<file path="src/rtl/shift_window_ctrl.sv">
// Sequencer for the 9x9 shifting window buffer: one buffer shift per accepted raster pixel, flags full windows.
// Latency: shift_en is combinational with the pixel handshake; win_valid rises 1 cycle after the qualifying accept.
// Backpressure: pix_ready drops while a window waits for win_ready; optional stall counter under SHIFT_WINDOW_CTRL_STALL_CNT_EN.
module shift_window_ctrl #(
    parameter int IMG_W  = 28,
    parameter int IMG_H  = 28,
    parameter int KERN_W = 9,
    parameter int KERN_H = 9,
    parameter int CNT_W  = 5
) (
    input  logic             clock,
    input  logic             reset,
    input  logic             frame_start,
    input  logic             pix_valid,
    output logic             pix_ready,
    output logic             shift_en,
    output logic             shift_dir,
    output logic             win_valid,
    input  logic             win_ready,
    output logic [CNT_W-1:0] win_row,
    output logic [CNT_W-1:0] win_col,
    output logic             frame_done
`ifdef SHIFT_WINDOW_CTRL_STALL_CNT_EN
    ,
    output logic [15:0]      stall_cycles
`endif
);

    localparam logic [CNT_W-1:0] COL_LAST = CNT_W'(IMG_W - 1);
    localparam logic [CNT_W-1:0] ROW_LAST = CNT_W'(IMG_H - 1);
    localparam logic [CNT_W-1:0] COL_MIN  = CNT_W'(KERN_W - 1);
    localparam logic [CNT_W-1:0] ROW_MIN  = CNT_W'(KERN_H - 1);

    typedef enum logic [1:0] {
        IDLE = 2'd0,
        LOAD = 2'd1,
        HOLD = 2'd2,
        DONE = 2'd3
    } state_t;

    state_t           state_q, state_d;
    logic [CNT_W-1:0] row_q, row_d;
    logic [CNT_W-1:0] col_q, col_d;
    logic             win_valid_q, win_valid_d;
    logic [CNT_W-1:0] win_row_q, win_row_d;
    logic [CNT_W-1:0] win_col_q, win_col_d;

    logic accept;
    logic pix_is_last;
    logic pix_qualifies;
    logic win_is_last;

    assign pix_is_last   = (row_q == ROW_LAST) && (col_q == COL_LAST);
    assign pix_qualifies = (row_q >= ROW_MIN) && (col_q >= COL_MIN);
    assign win_is_last   = (win_row_q == ROW_LAST) && (win_col_q == COL_LAST);

    // Next-state, counter and handshake logic; frame_start in any active state restarts the frame.
    always_comb begin
        state_d     = state_q;
        row_d       = row_q;
        col_d       = col_q;
        win_valid_d = win_valid_q;
        win_row_d   = win_row_q;
        win_col_d   = win_col_q;
        pix_ready   = 1'b0;
        accept      = 1'b0;
        frame_done  = 1'b0;

        case (state_q)
            IDLE: begin
                if (frame_start) begin
                    state_d = LOAD;
                    row_d   = '0;
                    col_d   = '0;
                end
            end

            LOAD: begin
                // A restart cycle never takes a pixel, so the new frame starts at (0,0).
                pix_ready = !frame_start;
                accept    = pix_valid && !frame_start;
                if (frame_start) begin
                    state_d     = LOAD;
                    row_d       = '0;
                    col_d       = '0;
                    win_valid_d = 1'b0;
                end else if (accept) begin
                    if (col_q == COL_LAST) begin
                        col_d = '0;
                        row_d = pix_is_last ? '0 : row_q + CNT_W'(1);
                    end else begin
                        col_d = col_q + CNT_W'(1);
                    end
                    if (pix_qualifies) begin
                        win_valid_d = 1'b1;
                        win_row_d   = row_q;
                        win_col_d   = col_q;
                        state_d     = HOLD;
                    end else if (pix_is_last) begin
                        state_d = DONE;
                    end
                end
            end

            HOLD: begin
                if (frame_start) begin
                    state_d     = LOAD;
                    row_d       = '0;
                    col_d       = '0;
                    win_valid_d = 1'b0;
                end else if (win_valid_q && win_ready) begin
                    win_valid_d = 1'b0;
                    state_d     = win_is_last ? DONE : LOAD;
                end
            end

            DONE: begin
                frame_done = 1'b1;
                if (frame_start) begin
                    state_d = LOAD;
                    row_d   = '0;
                    col_d   = '0;
                end else begin
                    state_d = IDLE;
                end
            end

            default: begin
                state_d     = IDLE;
                win_valid_d = 1'b0;
            end
        endcase
    end

    assign shift_en  = accept;
    assign shift_dir = 1'b1;
    assign win_valid = win_valid_q;
    assign win_row   = win_row_q;
    assign win_col   = win_col_q;

    // State, position counters and presented-window registers.
    always_ff @(posedge clock) begin
        if (reset) begin
            state_q     <= IDLE;
            row_q       <= '0;
            col_q       <= '0;
            win_valid_q <= 1'b0;
            win_row_q   <= '0;
            win_col_q   <= '0;
        end else begin
            state_q     <= state_d;
            row_q       <= row_d;
            col_q       <= col_d;
            win_valid_q <= win_valid_d;
            win_row_q   <= win_row_d;
            win_col_q   <= win_col_d;
        end
    end

`ifdef SHIFT_WINDOW_CTRL_STALL_CNT_EN
    logic [15:0] stall_q, stall_d;

    // Saturating count of cycles a window waited on the consumer; restarts with each frame.
    always_comb begin
        stall_d = stall_q;
        if (frame_start) begin
            stall_d = '0;
        end else if ((state_q == HOLD) && !win_ready && (stall_q != 16'hFFFF)) begin
            stall_d = stall_q + 16'd1;
        end
    end

    // Stall counter register.
    always_ff @(posedge clock) begin
        if (reset) begin
            stall_q <= '0;
        end else begin
            stall_q <= stall_d;
        end
    end

    assign stall_cycles = stall_q;
`endif

endmodule

</file>
<file path="config.mk">
export PLATFORM = asap7
export DESIGN_NAME = shift_window_ctrl
export DESIGN_NICKNAME = d
export VERILOG_FILES = /design/src/rtl/shift_window_ctrl.sv
export SDC_FILE = /design/constraint.sdc
export NUM_CORES = 1
export LEC_CHECK = 0
export CAP_MARGIN = 20
export CORE_AREA = 1.2 1.2 7.1 7.3
export CORNER = TC
export CTS_CLUSTER_DIAMETER = 50
export DETAILED_ROUTE_END_ITERATION = 8
export DIE_AREA = 0 0 8.3 8.5
export DONT_BUFFER_PORTS = 1
export GPL_TIMING_DRIVEN = 0
export PLACE_DENSITY = 0.76
export SYNTH_ARGS = -nofsm -noshare
export SYNTH_HDL_FRONTEND = slang
export SYNTH_SLANG_ARGS = --single-unit
</file>
<file path="constraint.sdc">
# times in ps, capacitances in fF
create_clock -name clock -period 335 [get_ports clock]
set_input_delay 67 -clock clock [delete_from_list [all_inputs] [get_ports clock]]
set_output_delay 67 -clock clock [all_outputs]
set_load 1 [all_outputs]
</file>
# == Yosys cells after proc, flatten, opt, wreduce, memory -nomap -nowiden ==
# Index checks and enable logic that the tools add are counted.
# word_totals
regBits,23
input_bits,5
output_inout_bits,15
elab_cells,68
# classes
add_sub_neg,2
order_cmp,2
n_eq_ne,14
n_mux,29
n_bitwise,1
reduce_logical,14
# ops
op,count
$mux W5,8
$eq A5 B5 Y1 const B,4
$pmux W5 S2,2
$mux W2,8
$ne A3 B3 Y1 const B,4
$reduce_and A4 Y1,3
$add A5 B1 Y5 const B,2
$ge A5 B4 Y1 const B,2
$mux W1,9
$pmux W2 S4,1
$logic_and A1 B1 Y1,5
$eq A2 B2 Y1 const B,2
$ne A4 B4 Y1 const B,1
$reduce_and A3 Y1,1
$reduce_or A3 Y1,1
$eq A2 B1 Y1 const B,1
$logic_not A2 Y1,1
$ne A2 B1 Y1 const B,1
$ne A2 B2 Y1 const B,1
$pmux W1 S2,1
$reduce_and A2 Y1,1
$reduce_bool A2 Y1,1
$logic_not A1 Y1,1
$not A1 Y1,1

# == Longest topological paths before layout ==
# Gate-level depths: netlist of run 1.
# depth
word_depth,7
mapped_depth,6
mapped_depth_nobuf,4

# == Worst setup path before layout of run 1 ==
# Ideal clock, no wire load.
# synth_timing
path_kind,in2reg
startpoint,input port frame_start
endpoint,"register win_col_q[1], in the netlist win_col[1]"
setup_time_ps,6.8
arrival_time_ps,244.8
required_ps,328.2
slack_ps,83.4
stages,6
n_path_buf,2
cell_sequence,BUFx3 -> INVx1 -> AND5x2 -> BUFx6f -> NAND2x1 -> OA211x2
# synth_via
elab_chain_cells,3
elab_cells_between_ends,4
cone_classes,1 x bitwise; 3 x reduce/logical
# synth_rtl
item,line_no,source
start: declaration,13,"input logic frame_start,"
$logic_not A1 Y1,81,accept = pix_valid && !frame_start;
$logic_and A1 B1 Y1,81,
$reduce_and A4 Y1 (no source line) (*),-,
end signal: assignment,156,win_col_q <= win_col_d;
end: declaration,46,"logic [CNT_W-1:0] win_col_q, win_col_d;"
# Every way passes the cells marked *; elsewhere a longest branch is shown, timed or not.
# A chain may end at the register's enable or synchronous reset.

# == Worst setup path after layout of run 1 ==
# layout_timing
startpoint,register state_q[0]
endpoint,output port pix_ready
# layout_via
elab_chain_cells,2
# layout_rtl
item,line_no,source
start: declaration,41,"state_t state_q, state_d;"
start signal: assignment,151,state_q <= state_d;
$eq A2 B1 Y1,69,case (state_q)
$mux W1,69,
end: declaration,15,"output logic pix_ready,"
# Every way passes these cells.

==> flow_summary_export.csv, run 1 <==
group,metric,value,unit
status,outcome,"completed",
clock_tree,hold_buffers,0,
layout,layout-drive-gt1-share,34.6,%
pwr,fin_total_pwr,159,uW
global_route,grt_usage,6.22,%
layout,nets,162,
clock_tree,path_clk_slew,42,ps
global_route,grt_max_degree,15,
critical_path,crit_fanout,10,
clock_tree,clkSinkCount,23,
sta,min_period_over_period,87.4,%
sta,rsz0062_at_grt,"no",
sta,setup_viol,0,
sta,tns,0,ps
floorplanning,die_area,70.6,um^2
critical_path,required,268,ps
clock_tree,cts.repair.resized,0,
sta,fin_crit,293,ps
synth,synth_area,19.5,um^2
clock_tree,cts_tree,"built",
clock_tree,cts_htree_levels,1,
drt,num_vias,1392,
drt,drc_errors,0,
global_route,grt-ovfl-total,0,
drt,dr.pass1.iters,4,
synth,synth_nets,157,
sta,slew_violations,0,
floorplanning,die_w,8.30,um
floorplanning,core,34.6,um^2
floorplanning,ios,20,
critical_path,rr_worst_depth,5,
sta,worst_pin_slew,59.2,ps
drt,wirelength,344,um
placed_design,gp_congestion,0.463,
global_route,grt_pass1_vias,1210,
placed_design,portBuffers,0,
pwr,ir_worst_vdd,0.00781,V
clock_tree,cts_setup_buffers,0,
floorplanning,start_util,56.4,%
layout,area_delta_synth_final,9.93,%
synth,synth_cells,152,
pwr,leakage,0.0196,uW
sta,final_hold_viol_count,0,
layout,diodes,0,
drt,drt-initial-drc-count,69,
critical_path,start_kind,"register",
floorplanning,dieHeight,8.50,um
layout,final_common_cell,"DFFHQNx1",
sta,fin_worst_skew,5.32,ps
synth,ys.flop_type,"DFFHQNx1",
synth,ys_ff_latch,23,
floorplanning,rows,22,
synth,synthArstFlopShare,0,%
layout,most-common-layout-cells,"DFFHQNx1 (23), INVx1 (20), OA211x2 (16)",
placed_design,hpwl,269,um
sta,relSlewSlack,81.5,%
synth,ys_types,32,
hold_path,min_path_type,"primary input to register",
synth,syn_area_per_cell,0.128,um^2
drt,post_drt_wl_per_cell,1.72,um
drt,via_per_inst,6.96,
clock_tree,cts_made_buffers,3,
synth,ys_seq_area_share,34.4,%
job,maxCapViolations,0,
clock_tree,insertion_delay,51,ps
sta,fmax,3420,MHz
pwr,power.density,7410,nW/um^2
drt,ant_nets,0,
synth,synth_warnings,1,
hold_path,min_path_cells,1,
critical_path,arrival,226,ps
clock_tree,clockRootBuffer,"BUFx2",
critical_path,worstSetupPathType,"register to primary output",
critical_path,crit_path_end_kind,"primary output",
clock_tree,clock_path_buffers,2,
global_route,grt_pass1_wl,557,um
per-stage QoR:
step                      cell area, um^2  hold WS, ps  util (%)  worst slack, ps  std cells
after floorplan                      19.5         61.7         -             83.4        152
after global routing                 21.5        0.424      62.0             35.6        200
after CTS                            21.5        0.866      62.0             43.8        200
after detailed placement             20.8         63.0      60.1             68.8        196
after global placement               20.8         62.4      60.1             69.8        196
final                                21.5         1.40      62.0             42.4        200
sequential cells by signal, indices dropped and copies added, names as in the netlist:
register	cells
col_q	5
win_row	5
win_valid	1
state_q	2
row_q	5
win_col	5
cells by family after synthesis:
group                  Yosys count  share of synthesized area (%)
AO/OA/AOI/OAI                   43                           28.6
XOR/XNOR                         1                          0.822
flip-flops                      23                           34.4
AND/OR/NAND/NOR                 50                           24.9
buffers and inverters           34                           11.1
other                            1                          0.224
area by class of cell:
type,count,area [um^2]
Tie cell,1,0.0437
Multi-Input combinational cell,94,10.6
Clock buffer,4,0.656
Fill cell,184,13.2
Tap cell,44,1.28
Inverter,21,0.933
Buffer,13,1.24
Sequential cell,23,6.71
worst max-delay path, cell delays in order (launching register included):
cell and delay, ps:
DFFHQNx1 56, BUFx2 32, INVx2 30, AND3x1 32, BUFx3 23
per-layer routing:
metal  vias up  wire, um  global-route usage [%]
M7           -         0                       0
M6           0         0                       0
M5           0        19                    2.20
M4          15        33                    1.95
M3          97       166                    12.5
M2         736       125                    13.6
M1         544         -                       -
Yosys cell counts (all sizes together), types with 2 or more instances:
master	instances	share of area (%)
OR5	2	1.2
NAND2	10	4.5
OR2	5	2.2
INV	21	4.8
NOR2	4	1.8
BUF	13	6.3
AND2	5	2.2
AOI21	3	1.8
AO21	4	1.8
OR3	8	3.8
AO221	2	1.5
OAI21	6	3.6
OA21	3	1.6
AND3	4	1.8
OA211	16	9.6
AND4	4	2.1
AOI211	2	1.8
AND5	2	2.1
DFFHQN	23	34
OR4	6	3.1
OA31	3	3.4
worst paths after layout:
check / endpoint / slack (ps) / startpoint
setup / recovery: pix_ready / 42 / state_q[0]
hold / removal: win_valid / 1 / reset
setup reg to reg: row_q[4] / 76 / col_q[1]
hold reg to reg: win_valid / 70 / win_valid
power by group:
part	switching (uW)	total, uW	internal (uW)
sequential	0.180	81.0	80.8
combinational	7.41	12.3	4.90
clock	26.9	65.7	38.8
Note: power is estimated with default switching activity, not from simulation.
==> run 2: changes to the inputs <==
- CORE_AREA: 1.2 1.2 7.1 7.3 -> 1 1 6.9 7.1
- DIE_AREA: 0 0 8.3 8.5 -> 0 0 7.9 8.1
==> run 2 against run 1 <==
Worst hold slack improved by 0.60 ps. Non-clock buffer count is the same. Sequential power about the same. Maximum frequency grew 1.3%. Final area shrank 1.7%. Flip-flop and latch count unchanged. Combinational power about the same. Clock skew is 0.16 ps lower. Register-to-register slack better by 3 ps. Sequential share of layout area rose by 0.54 points. Routed wire length increased by 1.7%. First-iteration DRC count decreased by 55%. Critical endpoint unchanged.
==> flow_summary_export.csv, run 2 (synthesis gave the netlist of run 1 again) <==
group,metric,value,unit
layout,multi_input_area,10.6,um^2
critical_path,required,268,ps
clock_tree,clkSinkCount,23,
sta,fin_crit,289,ps
layout,most-common-layout-cells,"DFFHQNx1 (23), INVx1 (20), OA211x2 (16)",
sta,tns,0,ps
critical_path,worstReg2RegStart,"col_q[1]",
critical_path,crit_fanout,10,
drt,wirelength,350,um
critical_path,r2r_slack,78,ps
floorplanning,die_w,7.90,um
critical_path,rr_worst_depth,5,
critical_path,rr_endpoint,"row_q[4]",
layout,diodes,0,
sta,min_period_over_period,86.3,%
critical_path,worstSetupPathType,"register to primary output",
layout,final_common_cell,"DFFHQNx1",
critical_path,path_cells,"BUFx2, INVx2, AND3x1, BUFx3",
clock_tree,cts_tree,"built",
sta,fin_worst_skew,5.17,ps
drt,ant_nets,0,
sta,final_hold_viol_count,0,
layout,num-fill-cells,206,
pwr,leakage,0.0189,uW
floorplanning,rows,22,
global_route,grt_pass1_wl,595,um
critical_path,crit_path_end_kind,"primary output",
hold_path,hold_start,"reset",
layout,final_util,60.9,%
sta,fmax,3460,MHz
clock_tree,cts.repair.resized,0,
drt,drc_errors,0,
placed_design,portBuffers,0,
pwr,ir_worst_vdd,0.00378,V
global_route,grt-ovfl-total,0,
floorplanning,ios,20,
floorplanning,die_area,64.0,um^2
clock_tree,path_clk_slew,40,ps
sta,rsz0062_at_grt,"no",
clock_tree,clock_path_buffers,2,
layout,nets,162,
clock_tree,cts_made_buffers,3,
drt,num_vias,1366,
global_route,grt_usage,7.24,%
drt,dr.pass1.iters,2,
clock_tree,insertion_delay,49,ps
status,outcome,"completed",
clock_tree,clockRootBuffer,"BUFx2",
sta,relSlewSlack,81.8,%
sta,whs,2.00,ps
layout,layout-drive-gt1-share,34.6,%
sta,worst_pin_slew,58.3,ps
clock_tree,cts_htree_levels,1,
drt,post_drt_wl_per_cell,1.75,um
floorplanning,dieHeight,8.10,um
critical_path,start_kind,"register",
placed_design,gp_congestion,0.479,
floorplanning,start_util,56.4,%
critical_path,slowest_stage,"DFFHQNx1",
critical_path,arrival,222,ps
sta,slew_violations,0,
job,maxCapViolations,0,
layout,regArea,6.71,um^2
layout,area_delta_synth_final,8.06,%
floorplanning,core,34.6,um^2
global_route,grt_max_degree,13,
critical_path,crit_path_max_incr_delay,55,ps
hold_path,min_to,"win_valid",
clock_tree,hold_buffers,0,
hold_path,min_path_type,"primary input to register",
clock_tree,cts_setup_buffers,0,
sta,setup_viol,0,
placed_design,hpwl,280,um
hold_path,min_path_cells,1,
drt,via_per_inst,6.83,
pwr,power.density,6140,nW/um^2
global_route,grt_pass1_vias,1361,
drt,drt-initial-drc-count,31,
-- run 2: routing by layer --
metal	wire, um	track usage (%)	vias up
M5	16	2.64	0
M6	0	0	0
M7	0	0	-
M1	-	-	544
M4	32	1.82	17
M2	125	15.6	722
M3	176	15.1	83
-- run 2: critical path: cells and delay by family (launching register included) --
kind                   cells  cell delay, ps
buffers and inverters      3              84
flip-flops                 1              55
AND/OR/NAND/NOR            1              31
-- run 2: through the flow --
| step | instances | worst slack [ps] | total power, uW | instance area, um^2 |
|---|---|---|---|---|
| after floorplan | 152 | 83.4 | 95.7 | 19.5 |
| after CTS | 200 | 46.6 | 130 | 21.1 |
| after detailed placement | 196 | 68.9 | 97.1 | 20.8 |
| after global routing | 200 | 37.1 | 133 | 21.1 |
| after global placement | 196 | 69.7 | 96.9 | 20.8 |
| final | 200 | 46.0 | 130 | 21.1 |
-- run 2: area by class of cell --
class,instances,area share (%)
Sequential cell,23,31.8
Inverter,21,4.42
Clock buffer,4,1.38
Tie cell,1,0.207
Multi-Input combinational cell,94,50.2
Buffer,13,5.87
Tap cell,44,6.08
-- run 2: how the worst max path moves through the flow --
stage / start / endpoint / slack [ps] / cells after the start
after global routing: state_q[0] / pix_ready / 37 / 4
after detailed placement: frame_start / win_col[1] / 69 / 6
after floorplan: frame_start / win_col[1] / 83 / 6
final: state_q[0] / pix_ready / 46 / 4
after CTS: state_q[0] / pix_ready / 47 / 4
after global placement: frame_start / win_col[1] / 70 / 6
-- run 2: power breakdown --
part	leakage, uW	internal, uW	switching, uW
clock network	0.000273	12.2	23.9
registers	0.00504	80.9	0.175
logic	0.0136	4.90	7.41
==> run 3: changes to the inputs <==
- REMOVE_ABC_BUFFERS: default -> 1
==> run 3 against run 2 <==
Worst hold slack gained 7.2 ps. First-iteration DRC count increased by 100%. Final cell count down 6.0%. Critical path type unchanged. Largest cell class unchanged.
==> flow_summary_export.csv, run 3 (synthesis gave the netlist of run 1 again) <==
group,metric,value,unit
sta,min_period_over_period,86.3,%
critical_path,required,268,ps
global_route,grt_max_degree,18,
drt,ant_nets,0,
pwr,ir_worst_vdd,0.00483,V
placed_design,portBuffers,0,
layout,final_common_cell,"DFFHQNx1",
clock_tree,clock_path_buffers,2,
pwr,combPwrFrac,6.6,%
critical_path,crit_path_end_kind,"primary output",
pwr,internal_power,106,uW
drt,drt-initial-drc-count,62,
floorplanning,die_w,7.90,um
floorplanning,ios,20,
clock_tree,path_clk_slew,39,ps
drt,via_per_inst,6.99,
sta,slew_violations,0,
pwr,p_switching,31.0,uW
clock_tree,cts_htree_levels,1,
placed_design,dp_cells,183,
pwr,power.density,6840,nW/um^2
critical_path,slowest_stage,"DFFHQNx1",
status,outcome,"completed",
pwr,leakage,0.0167,uW
pwr,swShare,22.6,%
hold_path,min_path_type,"primary input to register",
floorplanning,die_area,64.0,um^2
placed_design,gp_congestion,0.485,
pwr,clock_power_share,33.9,%
global_route,grt-ovfl-total,0,
global_route,grt_pass1_vias,1206,
floorplanning,core,34.6,um^2
clock_tree,clkSinkCount,23,
floorplanning,rows,22,
pwr,p_seq_share,59.6,%
layout,nets,150,
layout,num-fill-cells,187,
layout,diodes,0,
placed_design,hpwl,251,um
clock_tree,cts_setup_buffers,0,
critical_path,worstSetupPathType,"register to primary output",
layout,area_delta_synth_final,2.76,%
layout,layout.cells.non_filler,188,
sta,tns,0,ps
clock_tree,clockRootBuffer,"BUFx2",
clock_tree,cts_made_buffers,3,
drt,post_drt_wl_per_cell,1.73,um
sta,fmax,3460,MHz
sta,fin_crit,289,ps
job,maxCapViolations,0,
sta,setup_viol,0,
drt,m4WireLength,27,um
critical_path,crit_family,"flip-flops",
sta,rsz0062_at_grt,"no",
drt,wl_m3,160,um
critical_path,crit_path_max_incr_delay,83,ps
global_route,grt_usage,6.67,%
drt,dr.pass1.iters,2,
global_route,grt_pass1_wl,554,um
layout,most-common-layout-cells,"DFFHQNx1 (23), INVx1 (20), OA211x2 (16)",
critical_path,crit_fanout,10,
sta,worst_pin_slew,104,ps
critical_path,start_kind,"register",
critical_path,critical_path_buf_inv_count,1,
drt,drc_errors,0,
drt,wirelength_m2,126,um
sta,final_hold_viol_count,0,
pwr,fin_total_pwr,137,uW
critical_path,path_cells,"INVx2, AND3x1",
sta,relSlewSlack,67.5,%
drt,num_vias,1314,
clock_tree,cts_tree,"built",
clock_tree,insertion_delay,49,ps
floorplanning,start_util,56.4,%
critical_path,r2r_slack,58,ps
critical_path,arrival,222,ps
sta,fin_worst_skew,4.39,ps
floorplanning,dieHeight,8.10,um
drt,wirelength,325,um
layout,layout-drive-gt1-share,29.2,%
-- run 3: cell count changes in the layout (fill, tap and decap cells not counted) --
cell	change
BUFx10	+1
BUFx3	-5
BUFx2	-5
BUFx6f	-3
-- run 3: metal layers --
| metal | vias up | global-route usage [%] | share of wire (%) |
|---|---|---|---|
| M1 | 520 | - | - |
| M2 | 713 | 15.4 | 39 |
| M3 | 68 | 13.3 | 49 |
| M4 | 13 | 1.95 | 8.3 |
| M5 | 0 | 1.91 | 3.4 |
| M6 | 0 | 0 | 0 |
| M7 | - | 0 | 0 |
-- run 3: what timing repair did --
item	4_1_cts	5_1_grt
hold buffers	0	1
hold endpoints to repair	0	1
resized for setup	0	0
endpoints found under the setup margin	0	0
-- run 3: per-stage QoR --
stage | utilization, % | setup WS, ps | hold slack [ps] | cell area, um^2
after floorplan | - | 80.3 | 61.7 | 18.3
after global placement | 56.5 | 64.9 | 62.3 | 19.6
after detailed placement | 56.5 | 63.8 | 62.6 | 19.6
after CTS | 57.7 | 45.9 | 1.39 | 20.0
after global routing | 57.9 | 37.9 | 7.14 | 20.1
final | 57.9 | 46.0 | 9.17 | 20.1
-- run 3: cell type report --
class                           instances  area [um^2]  share of cell area, %
Clock buffer                            4        0.423                   2.11
Tie cell                                1       0.0437                  0.218
Tap cell                               44         1.28                   6.40
Sequential cell                        23         6.71                   33.4
Multi-Input combinational cell         94         10.6                   52.8
Timing Repair Buffer                    1       0.0729                  0.363
Inverter                               21        0.933                   4.65
-- run 3: worst register-to-register path: cells and delay by family, from the launching register on --
kind,cells,stage delay [ps]
flip-flops,1,101
AO/OA/AOI/OAI,1,18
buffers and inverters,1,37
AND/OR/NAND/NOR,2,109
-- run 3: path summary, 6_finish.rpt --
kind         startpoint   endpoint  depth (start not counted)
max          state_q[0]  pix_ready                          2
max reg2reg  state_q[1]   row_q[4]                          4
min reg2reg   win_valid  win_valid                          2
min               reset   row_q[4]                          1
-- run 3: power by group through the flow --
stage,logic [uW],registers [uW],clock network [uW]
3_5_place_dp,8.74,85.6,0
2_1_floorplan,7.73,85.5,0
3_3_place_gp,8.62,85.5,0
4_1_cts,8.78,81.8,47.1
5_1_grt,9.54,81.8,49.4
6_report,9.04,81.8,46.5
